`config.mk`:
```
export PLATFORM = asap7
export DESIGN_NAME = triangle_scan_gen_flat
export DESIGN_NICKNAME = d
export VERILOG_FILES = /design/src/rtl/triangle_scan_gen_pkg.sv /design/src/rtl/triangle_scan_gen_if.sv /design/src/rtl/triangle_scan_gen_int_to_fp16.sv /design/src/rtl/triangle_scan_gen.sv /design/src/flat_wrapper.sv
export SDC_FILE = /design/constraint.sdc
export NUM_CORES = 1
export LEC_CHECK = 0
export BUFFER_PORTS_ARGS = -buffer_cell BUFx2_ASAP7_75t_R
export CORE_UTILIZATION = 25
export CORNER = TC
export CTS_BUF_LIST = BUFx8_ASAP7_75t_R
export CTS_CLUSTER_DIAMETER = 10
export DETAILED_ROUTE_END_ITERATION = 7
export GPL_TIMING_DRIVEN = 0
export HOLD_SLACK_MARGIN = 8.0
export MAX_ROUTING_LAYER = M5
export PLACE_DENSITY = 0.4
export SLEW_MARGIN = 20
export SYNTH_ARGS = -nofsm -noshare
export SYNTH_HDL_FRONTEND = slang
export SYNTH_SLANG_ARGS = --single-unit
```
`constraint.sdc`:
```
# times in ps, capacitances in fF
create_clock -name clk -period 1460 [get_ports clk]
set_clock_uncertainty 10 [all_clocks]
set_input_delay 146 -clock clk [delete_from_list [all_inputs] [get_ports clk]]
set_output_delay 146 -clock clk [all_outputs]
set_load 1 [all_outputs]
```
`src/rtl/triangle_scan_gen_pkg.sv`:
```
// Shared definitions for the triangle scan generator slice.
// Contents: FP16 format constants, coordinate width, scan FSM state
// encoding and small min/max helpers used by the bounding-box setup.
package triangle_scan_gen_pkg;

  localparam int FP16_W   = 16;
  localparam int FP16_BIAS = 15;
  localparam int COORD_W  = 16;

  typedef logic [COORD_W-1:0] coord_t;
  typedef logic [FP16_W-1:0]  fp16_t;

  typedef enum logic [1:0] {
    ST_IDLE  = 2'd0,
    ST_SETUP = 2'd1,
    ST_SCAN  = 2'd2
  } scan_state_t;

  function automatic coord_t min3(input coord_t a, input coord_t b, input coord_t c);
    coord_t m;
    m = (a < b) ? a : b;
    return (c < m) ? c : m;
  endfunction

  function automatic coord_t max3(input coord_t a, input coord_t b, input coord_t c);
    coord_t m;
    m = (a > b) ? a : b;
    return (c > m) ? c : m;
  endfunction

endpackage

```
`src/rtl/triangle_scan_gen_if.sv`:
```
// Bus interfaces for the triangle scan generator.
//  triangle_scan_gen_tri_if : upstream triangle handoff
//    tri_nd (valid), tri_rfd (ready), v1_x..v3_y integer vertex coords.
//    master = triangle source, slave = scan generator.
//  triangle_scan_gen_pix_if : downstream pixel stream
//    nd (valid), ds_rfd (ready), p_x/p_y FP16, pix_x/pix_y integer,
//    last, o_v1_x..o_v3_y FP16 vertices.
//    master = scan generator, slave = barycentric stage.
interface triangle_scan_gen_tri_if;
  import triangle_scan_gen_pkg::*;

  logic   tri_nd;
  logic   tri_rfd;
  coord_t v1_x, v1_y, v2_x, v2_y, v3_x, v3_y;

  modport master (
    output tri_nd, v1_x, v1_y, v2_x, v2_y, v3_x, v3_y,
    input  tri_rfd
  );

  modport slave (
    input  tri_nd, v1_x, v1_y, v2_x, v2_y, v3_x, v3_y,
    output tri_rfd
  );
endinterface

interface triangle_scan_gen_pix_if;
  import triangle_scan_gen_pkg::*;

  logic   nd;
  logic   ds_rfd;
  fp16_t  p_x, p_y;
  coord_t pix_x, pix_y;
  logic   last;
  fp16_t  o_v1_x, o_v1_y, o_v2_x, o_v2_y, o_v3_x, o_v3_y;

  modport master (
    output nd, p_x, p_y, pix_x, pix_y, last,
           o_v1_x, o_v1_y, o_v2_x, o_v2_y, o_v3_x, o_v3_y,
    input  ds_rfd
  );

  modport slave (
    input  nd, p_x, p_y, pix_x, pix_y, last,
           o_v1_x, o_v1_y, o_v2_x, o_v2_y, o_v3_x, o_v3_y,
    output ds_rfd
  );
endinterface

```
`src/rtl/triangle_scan_gen_int_to_fp16.sv`:
```
// int_to_fp16: combinational unsigned 16-bit integer to IEEE FP16.
//  value_in : unsigned integer
//  fp_out   : FP16 encoding; exact for 0..2047, larger values truncate
//             the mantissa (exponent never overflows since msb <= 15).
module int_to_fp16
  import triangle_scan_gen_pkg::*;
(
  input  coord_t value_in,
  output fp16_t  fp_out
);

  logic [3:0]  msb;
  coord_t      aligned;
  logic [4:0]  exp_field;

  // Locate the leading one, then shift it to bit 15 so the bits below it
  // fall straight into the 10-bit mantissa field.
  always_comb begin
    msb = '0;
    for (int i = 0; i < COORD_W; i++) begin
      if (value_in[i]) msb = 4'(i);
    end
    aligned   = value_in << (4'd15 - msb);
    exp_field = 5'(FP16_BIAS) + {1'b0, msb};
    if (value_in == '0) fp_out = '0;
    else                fp_out = {1'b0, exp_field, aligned[14:5]};
  end

endmodule

```
`src/rtl/triangle_scan_gen.sv`:
```
// triangle_scan_gen: accepts one triangle, computes its screen-clamped
// bounding box and walks it in raster order, one candidate pixel per
// transfer.
//  clk, rst  : clock, synchronous active-high reset
//  tri_bus   : triangle input (tri_nd/tri_rfd handshake, six vertex coords)
//  pix_bus   : pixel output (nd/ds_rfd handshake, FP16 + integer pixel,
//              last flag, FP16 copies of the captured vertices)
module triangle_scan_gen
  import triangle_scan_gen_pkg::*;
#(
  parameter int SCREEN_W = 640,
  parameter int SCREEN_H = 480
) (
  input logic                     clk,
  input logic                     rst,
  triangle_scan_gen_tri_if.slave  tri_bus,
  triangle_scan_gen_pix_if.master pix_bus
);

  localparam coord_t MAX_X = coord_t'(SCREEN_W - 1);
  localparam coord_t MAX_Y = coord_t'(SCREEN_H - 1);

  scan_state_t state, next_state;

  coord_t vx [3];
  coord_t vy [3];
  coord_t min_x, max_x, max_y;
  coord_t x, y;

  coord_t setup_min_x, setup_min_y, setup_max_x, setup_max_y;
  logic   bbox_empty;
  logic   at_last;
  logic   accept;
  logic   transfer;

  // Bounding box of the captured vertices; max is clamped to the screen,
  // while a min beyond the screen means nothing is visible at all.
  always_comb begin
    setup_min_x = min3(vx[0], vx[1], vx[2]);
    setup_min_y = min3(vy[0], vy[1], vy[2]);
    setup_max_x = max3(vx[0], vx[1], vx[2]);
    setup_max_y = max3(vy[0], vy[1], vy[2]);
    if (setup_max_x > MAX_X) setup_max_x = MAX_X;
    if (setup_max_y > MAX_Y) setup_max_y = MAX_Y;
    bbox_empty = (setup_min_x > MAX_X) || (setup_min_y > MAX_Y);
  end

  assign at_last = (x == max_x) && (y == max_y);

  always_ff @(posedge clk) begin
    if (rst) state <= ST_IDLE;
    else     state <= next_state;
  end

  always_comb begin
    next_state = state;
    accept     = 1'b0;
    transfer   = 1'b0;
    case (state)
      ST_IDLE: begin
        if (tri_bus.tri_nd) begin
          accept     = 1'b1;
          next_state = ST_SETUP;
        end
      end
      ST_SETUP: begin
        next_state = bbox_empty ? ST_IDLE : ST_SCAN;
      end
      ST_SCAN: begin
        if (pix_bus.ds_rfd) begin
          transfer = 1'b1;
          if (at_last) next_state = ST_IDLE;
        end
      end
      default: next_state = ST_IDLE;
    endcase
  end

  // Vertex capture, bbox load and raster counters. The final pixel stays
  // on the outputs after the scan; counters only move on a real transfer.
  always_ff @(posedge clk) begin
    if (rst) begin
      for (int i = 0; i < 3; i++) begin
        vx[i] <= '0;
        vy[i] <= '0;
      end
      min_x <= '0;
      max_x <= '0;
      max_y <= '0;
      x     <= '0;
      y     <= '0;
    end else begin
      if (accept) begin
        vx[0] <= tri_bus.v1_x;
        vy[0] <= tri_bus.v1_y;
        vx[1] <= tri_bus.v2_x;
        vy[1] <= tri_bus.v2_y;
        vx[2] <= tri_bus.v3_x;
        vy[2] <= tri_bus.v3_y;
      end
      if (state == ST_SETUP && !bbox_empty) begin
        min_x <= setup_min_x;
        max_x <= setup_max_x;
        max_y <= setup_max_y;
        x     <= setup_min_x;
        y     <= setup_min_y;
      end
      if (transfer && !at_last) begin
        if (x < max_x) begin
          x <= x + 16'd1;
        end else begin
          x <= min_x;
          y <= y + 16'd1;
        end
      end
    end
  end

  assign tri_bus.tri_rfd = (state == ST_IDLE);
  assign pix_bus.nd      = (state == ST_SCAN);
  assign pix_bus.last    = (state == ST_SCAN) && at_last;
  assign pix_bus.pix_x   = x;
  assign pix_bus.pix_y   = y;

  int_to_fp16 u_fp_px (.value_in(x), .fp_out(pix_bus.p_x));
  int_to_fp16 u_fp_py (.value_in(y), .fp_out(pix_bus.p_y));

  int_to_fp16 u_fp_v1x (.value_in(vx[0]), .fp_out(pix_bus.o_v1_x));
  int_to_fp16 u_fp_v1y (.value_in(vy[0]), .fp_out(pix_bus.o_v1_y));
  int_to_fp16 u_fp_v2x (.value_in(vx[1]), .fp_out(pix_bus.o_v2_x));
  int_to_fp16 u_fp_v2y (.value_in(vy[1]), .fp_out(pix_bus.o_v2_y));
  int_to_fp16 u_fp_v3x (.value_in(vx[2]), .fp_out(pix_bus.o_v3_x));
  int_to_fp16 u_fp_v3y (.value_in(vy[2]), .fp_out(pix_bus.o_v3_y));

endmodule

```
`src/flat_wrapper.sv`:
```
// flat-port wrapper written by rule: the top's interface ports become plain ports
module triangle_scan_gen_flat import triangle_scan_gen_pkg::*;
#(
  parameter int SCREEN_W = 640,
  parameter int SCREEN_H = 480
)
  (clk, rst, tri_bus_tri_nd, tri_bus_v1_x, tri_bus_v1_y, tri_bus_v2_x, tri_bus_v2_y, tri_bus_v3_x, tri_bus_v3_y, tri_bus_tri_rfd, pix_bus_nd, pix_bus_p_x, pix_bus_p_y, pix_bus_pix_x, pix_bus_pix_y, pix_bus_last, pix_bus_o_v1_x, pix_bus_o_v1_y, pix_bus_o_v2_x, pix_bus_o_v2_y, pix_bus_o_v3_x, pix_bus_o_v3_y, pix_bus_ds_rfd);
  triangle_scan_gen_tri_if tri_bus_i ();
  triangle_scan_gen_pix_if pix_bus_i ();
  input logic clk;
  input logic rst;
  input wire logic [$bits(tri_bus_i.tri_nd)-1:0] tri_bus_tri_nd;
  input wire logic [$bits(tri_bus_i.v1_x)-1:0] tri_bus_v1_x;
  input wire logic [$bits(tri_bus_i.v1_y)-1:0] tri_bus_v1_y;
  input wire logic [$bits(tri_bus_i.v2_x)-1:0] tri_bus_v2_x;
  input wire logic [$bits(tri_bus_i.v2_y)-1:0] tri_bus_v2_y;
  input wire logic [$bits(tri_bus_i.v3_x)-1:0] tri_bus_v3_x;
  input wire logic [$bits(tri_bus_i.v3_y)-1:0] tri_bus_v3_y;
  output wire logic [$bits(tri_bus_i.tri_rfd)-1:0] tri_bus_tri_rfd;
  output wire logic [$bits(pix_bus_i.nd)-1:0] pix_bus_nd;
  output wire logic [$bits(pix_bus_i.p_x)-1:0] pix_bus_p_x;
  output wire logic [$bits(pix_bus_i.p_y)-1:0] pix_bus_p_y;
  output wire logic [$bits(pix_bus_i.pix_x)-1:0] pix_bus_pix_x;
  output wire logic [$bits(pix_bus_i.pix_y)-1:0] pix_bus_pix_y;
  output wire logic [$bits(pix_bus_i.last)-1:0] pix_bus_last;
  output wire logic [$bits(pix_bus_i.o_v1_x)-1:0] pix_bus_o_v1_x;
  output wire logic [$bits(pix_bus_i.o_v1_y)-1:0] pix_bus_o_v1_y;
  output wire logic [$bits(pix_bus_i.o_v2_x)-1:0] pix_bus_o_v2_x;
  output wire logic [$bits(pix_bus_i.o_v2_y)-1:0] pix_bus_o_v2_y;
  output wire logic [$bits(pix_bus_i.o_v3_x)-1:0] pix_bus_o_v3_x;
  output wire logic [$bits(pix_bus_i.o_v3_y)-1:0] pix_bus_o_v3_y;
  input wire logic [$bits(pix_bus_i.ds_rfd)-1:0] pix_bus_ds_rfd;
  assign tri_bus_i.tri_nd = tri_bus_tri_nd;
  assign tri_bus_i.v1_x = tri_bus_v1_x;
  assign tri_bus_i.v1_y = tri_bus_v1_y;
  assign tri_bus_i.v2_x = tri_bus_v2_x;
  assign tri_bus_i.v2_y = tri_bus_v2_y;
  assign tri_bus_i.v3_x = tri_bus_v3_x;
  assign tri_bus_i.v3_y = tri_bus_v3_y;
  assign tri_bus_tri_rfd = tri_bus_i.tri_rfd;
  assign pix_bus_nd = pix_bus_i.nd;
  assign pix_bus_p_x = pix_bus_i.p_x;
  assign pix_bus_p_y = pix_bus_i.p_y;
  assign pix_bus_pix_x = pix_bus_i.pix_x;
  assign pix_bus_pix_y = pix_bus_i.pix_y;
  assign pix_bus_last = pix_bus_i.last;
  assign pix_bus_o_v1_x = pix_bus_i.o_v1_x;
  assign pix_bus_o_v1_y = pix_bus_i.o_v1_y;
  assign pix_bus_o_v2_x = pix_bus_i.o_v2_x;
  assign pix_bus_o_v2_y = pix_bus_i.o_v2_y;
  assign pix_bus_o_v3_x = pix_bus_i.o_v3_x;
  assign pix_bus_o_v3_y = pix_bus_i.o_v3_y;
  assign pix_bus_i.ds_rfd = pix_bus_ds_rfd;
  triangle_scan_gen #(.SCREEN_W(SCREEN_W), .SCREEN_H(SCREEN_H)) u_core (.clk(clk), .rst(rst), .tri_bus(tri_bus_i), .pix_bus(pix_bus_i));
endmodule
```
==> reports/metrics.yaml, run 1 <==
status: "finished, final reports clean"
dp_cells: 3048
io_buffers: 253
cts_setup_buffers: 0
final.min_clock_period_ps: 748
via_per_inst: 8.20
synth.avg_cell_area_um2: 0.111
dp_hpwl_um: 8050
h-tree-depth: 4
num_vias: 25200
core_mm2: 0.00109
maxCapViolCount: 0
whs_ps: 43.6
fp-row-count: 122
grt_pass1_vias: 22300
drive_above_1_share: 0.421
crit_arrival_ps: 592
tns_ps: 0
drcViolationCount: 0
setup_viol: 0
pin_count: 263
async_flop_share: 0
start_util: 0.252
fp.dieArea_mm2: 0.00124
reg2reg_from: "u_core.vx[0][13]"
yosysWarningCount: 1
crit_start: "u_core.vx[0][35]"
total_power_mw: 0.942
path_class: "reg2out"
grt_max_degree: 21
path_clk_slew_ps: 23
final_core_util: 0.284
netlist_instances: 2482
max_slew_margin: 0.662
insertion_delay_ps: 76
ant_nets: 0
stdcell_count: 3080
synthesis.area_um2: 276
dieWidth_um: 35.2
hold_path.class: "reg2reg"
grt_pass1_wl_um: 14200
ys_types: 46
insertedDiodeCount: 0
powerDensity_mw_per_mm2: 3030
yosysSeqAreaShare: 0.174
finalCritPeriodShare: 0.513
ir_drop_v: 0.000623
clock-sinks: 165
postCtsResizedCells: 0
holdBufCountCts: 0
avgRoutedWirePerCell_um: 3.26
final_max_slew_viol_count: 0
layout_commonest_cell: "BUFx2"
hp-start: "u_core.min_x[3]"
synthFlopType: "DFFHQNx1"
clock_path_buffers: 2
fmax_mhz: 1340
ys_ff_latch: 165
required_ps: 1304
initialDrtViolationCount: 511
wl_um: 10000
start_kind: "register"
crit_path_end_kind: "primary output"
rsz0062_at_grt: "false"
tightest_slew_ps: 108
grt.overflow.total: 0
final_hold_viol_count: 0
synthToLayoutAreaGrowth_pct: 12.6
place_congestion: 0.675
drtPass1Iterations: 5
nets: 2861
grt_use_total: 0.123
mostFrequentLayoutCells: "459 x BUFx2, 319 x AO21x1, 195 x INVx1"
path_max_fanout: 10
die_h_um: 35.2
cts_buffers: 17
root_buffer: "BUFx8"
cts_tree: "done"
leakagePower_nw: 278
## sequential cells by signal (all words and copies together) (netlist names)
signal                flops
u_core.vx                48
u_core.vy                48
u_core.min_x             16
u_core.pix_bus.pix_x     16
u_core.pix_bus.pix_y     16
u_core.max_x             10
u_core.max_y              9
u_core.state              2
## worst max-delay path: stages, from the launching register on
cell      delay, ps
DFFHQNx1         92
INVx1            55
AO21x1           33
AO21x1           21
AO21x1           21
AO21x1           21
AO21x1           20
AO21x1           34
NAND2x1          37
BUFx2            42
AO21x1           32
NOR2x1           13
AO21x1           27
AO222x2          44
BUFx2            21
## final cells by class
class                   instances  area (µm²)
clock inverters                15        4.14
inverters                     195        8.53
clock buffers                  17        2.97
repair buffers                253        18.4
fillers                      5292         782
well taps                     306        8.92
flip-flops and latches        165        48.1
multi-input cells            1890         201
tie cells                       8       0.350
plain buffers                 231        17.9
## stage by stage
step	cell area (µm²)	setup slack [ps]
after floorplan	276	806
after global placement	303	727
after detailed placement	303	728
after CTS	311	709
after global routing	311	689
final	311	712
## kinds of logic after synthesis
| kind of cell | share of synthesized area |
|---|---|
| AO/OA/AOI/OAI | 0.406 |
| AND/OR/NAND/NOR | 0.267 |
| buffers and inverters | 0.0959 |
| flip-flops | 0.174 |
| XOR/XNOR | 0.0476 |
| adder cells (fa/ha/maj) | 0.00904 |
| other | 0.000159 |
## Yosys cell counts, types with 19 or more instances
cell type,count,area share
AND2x2,194,0.062
AND3x1,99,0.031
AND4x1,48,0.018
AO21x1,319,0.10
AO221x1,44,0.023
AO22x1,117,0.056
AOI211x1,23,0.015
AOI21x1,78,0.033
BUFx2,206,0.054
DFFHQNx1,165,0.17
INVx1,195,0.031
MAJx2,19,0.0090
NAND2x1,155,0.049
NOR2x1,79,0.025
OA211x2,113,0.048
OA21x2,140,0.052
OAI21x1,72,0.030
OR2x2,80,0.025
OR3x1,85,0.027
XNOR2x2,70,0.041
## final timing paths
| path | to | slack, ps | cells after the start |
|---|---|---|---|
| setup / recovery | pix_bus_o_v3_x[9] | 712 | 14 |
| hold / removal | u_core.min_x[3] | 44 | 1 |
| hold reg to reg | u_core.min_x[3] | 44 | 1 |
| setup reg to reg | u_core.max_x[5] | 722 | 17 |
## metal layers
metal  vias to the layer above  wire length [µm]  GRT usage
M3                        1419              4710      0.186
M4                         221               740     0.0253
M7                           -                 0          -
M5                           0               297     0.0214
M2                       14200              4290      0.227
M1                        9449                 -          -
M6                           0                 0          -
## report_power, final
group          internal (mW)  switching [mW]
logic                  0.326           0.341
registers              0.146         0.00731
clock network         0.0499          0.0717
total                  0.522           0.420
Power figures use the tool's default switching activity.
==> run 2: changes to the inputs <==
==> constraint.sdc (replaced) <==
# times in ps, capacitances in fF
create_clock -name clk -period 770 [get_ports clk]
set_clock_uncertainty 10 [all_clocks]
set_input_delay 77 -clock clk [delete_from_list [all_inputs] [get_ports clk]]
set_output_delay 77 -clock clk [all_outputs]
set_load 1 [all_outputs]
==> run 2 against run 1 <==
Largest power group unchanged. Sequential share of layout area is 0.31 points lower. Worst setup slack worse by 680 ps. Cell count grew 2.9%. Power up 90%. Via count up 1.2%. Non-clock buffer count grew 88. First-iteration DRC count increased by 0.20%.
==> reports/metrics.yaml, run 2 (synthesized netlist as in run 1, its figures left out) <==
status: "finished, final reports clean"
tns_ps: 0  # unchanged
io_buffers: 253  # unchanged
required_ps: 822  # -482 ps
register_area_um2: 48.1  # unchanged
stdcell_count: 3168  # +2.9%
wl_um: 10000  # unchanged
path_clk_slew_ps: 22  # -2 ps
clock_path_buffers: 2  # unchanged
core_mm2: 0.00109  # unchanged
root_buffer: "BUFx8"
clock-sinks: 165  # unchanged
grt_max_degree: 21  # unchanged
max_slew_margin: 0.665  # +0.00310
ant_nets: 0  # unchanged
multi_input_area_um2: 201  # unchanged
cts_tree: "done"
final.min_clock_period_ps: 742
stdcell_area_um2: 317  # +2.1%
seq_power_share: 0.163  # about the same
pwr-share-clk: 0.128  # about the same
h-tree-depth: 4  # unchanged
pin_count: 263  # unchanged
drtPass1Iterations: 4  # -1
initialDrtViolationCount: 512  # +0.20%
maxCapViolCount: 0  # unchanged
placed_area_um2: 303  # unchanged
p_comb_frac: 0.709  # about the same
place_congestion: 0.675  # unchanged
fp-row-count: 122  # unchanged
r2r_cells: 17  # unchanged
grt_pass1_wl_um: 14300  # +0.55%
final_hold_viol_count: 0  # unchanged
hold_depth: 2  # +1
p_sw_frac: 0.445  # -0.00101
path_class: "reg2reg"
total_power_mw: 1.79  # +90%
fmax_mhz: 1350
avgRoutedWirePerCell_um: 3.17  # -2.8%
synthToLayoutAreaGrowth_pct: 14.9
top_regs: "u_core.vx: 48 flops, u_core.vy: 48 flops"
cts_setup_buffers: 0  # unchanged
die_h_um: 35.2  # unchanged
postCtsResizedCells: 0  # unchanged
dp_hpwl_um: 8050  # unchanged
powerDensity_mw_per_mm2: 5660  # +86%
fill_cells: 5351  # +1.1%
tightest_slew_ps: 107  # -0.993 ps
grt_use_total: 0.123  # +0.000292
ir_drop_v: 0.00118  # +89%
start_kind: "register"
hold_path.class: "in2reg"
num_vias: 25600  # +1.2%
grt_pass1_vias: 22700  # +1.9%
dp_cells: 3048  # unchanged
via_per_inst: 8.07  # -1.6%
rsz0062_at_grt: "false"
insertedDiodeCount: 0  # unchanged
internal_power_mw: 0.996  # +91%
dieWidth_um: 35.2  # unchanged
switching_power_mw: 0.797  # +90%
finalCritPeriodShare: 0.963
drive_above_1_share: 0.439  # +0.0178
cts_buffers: 17  # unchanged
final_max_slew_viol_count: 0  # unchanged
crit_arrival_ps: 794  # +202 ps
nets: 2949  # +3.1%
leakagePower_nw: 284  # +2.2%
insertion_delay_ps: 76  # about the same
grt.overflow.total: 0  # unchanged
start_util: 0.252  # unchanged
fp.dieArea_mm2: 0.00124  # unchanged
crit_path_end_kind: "register"
drcViolationCount: 0  # unchanged
layout_commonest_cell: "BUFx2"
setup_viol: 0  # unchanged
mostFrequentLayoutCells: "547 x BUFx2, 319 x AO21x1, 195 x INVx1"
path_max_fanout: 10  # unchanged
==> run 2: cell count changes in the layout (fill, tap and decap cells not counted) <==
cell   change
BUFx2     +88
==> run 2: worst paths after layout <==
kind                                  startpoint          endpoint  slack, ps
worst max-delay path            u_core.vx[0][13]   u_core.max_x[5]         28
worst min register to register   u_core.min_x[3]   u_core.min_x[3]         44
worst max register to register  u_core.vx[0][13]   u_core.max_x[5]         28
worst min-delay path             tri_bus_v2_y[9]  u_core.vy[0][25]         17
==> run 2: routing by layer <==
| layer | GRT usage | wire [µm] | up-vias |
|---|---|---|---|
| M2 | 0.230 | 4320 | 14300 |
| M6 | - | 0 | 0 |
| M5 | 0.0212 | 291 | 0 |
| M3 | 0.187 | 4710 | 1455 |
| M7 | - | 0 | - |
| M1 | - | - | 9625 |
| M4 | 0.0223 | 711 | 221 |
==> run 2: worst max-delay path, cell delays in order (launching register included) <==
cell,delay (ps)
DFFHQNx1,81
INVx1,37
OA211x2,41
OA211x2,41
AOI221x1,54
OAI21x1,65
BUFx6f,42
BUFx2,39
AOI21x1,36
NOR2x1,27
MAJx2,32
AO32x1,33
AO221x1,29
OA22x2,32
BUFx6f,27
NAND3x1,24
AO211x2,43
OA21x2,26
==> run 2: power groups by stage <==
stage | clock network [mW] | registers, mW | logic [mW]
floorplan | 0 | 0.298 | 1.01
global placement | 0 | 0.302 | 1.26
detailed placement | 0 | 0.302 | 1.26
CTS | 0.234 | 0.292 | 1.27
global route | 0.243 | 0.292 | 1.33
finish | 0.230 | 0.291 | 1.27
==> run 2: what timing repair did <==
action | 4_1_cts | 5_1_grt
endpoints found under the hold margin | 88 | 0
setup endpoints to repair | 0 | 0
hold buffers | 88 | 0
==> run 2: area by class of cell <==
cell class                 count  share of cell area
buffer                       231              0.0565
timing repair buffer         341              0.0784
tie                            8             0.00110
clock buffer                  17             0.00938
inverter                     195              0.0269
sequential                   165               0.152
tap                          306              0.0282
multi-input combinational   1890               0.635
clock inverter                15              0.0131
==> run 2: through the flow <==
stage / util / setup WS [ps] / hold WS [ps]
2_1_floorplan: - / 116 / 40.8
3_3_place_gp: 0.278 / 37.0 / 43.2
3_5_place_dp: 0.278 / 38.4 / 43.9
4_1_cts: 0.290 / 37.8 / 9.00
5_1_grt: 0.290 / 12.0 / 8.36
6_report: 0.290 / 28.1 / 17.3
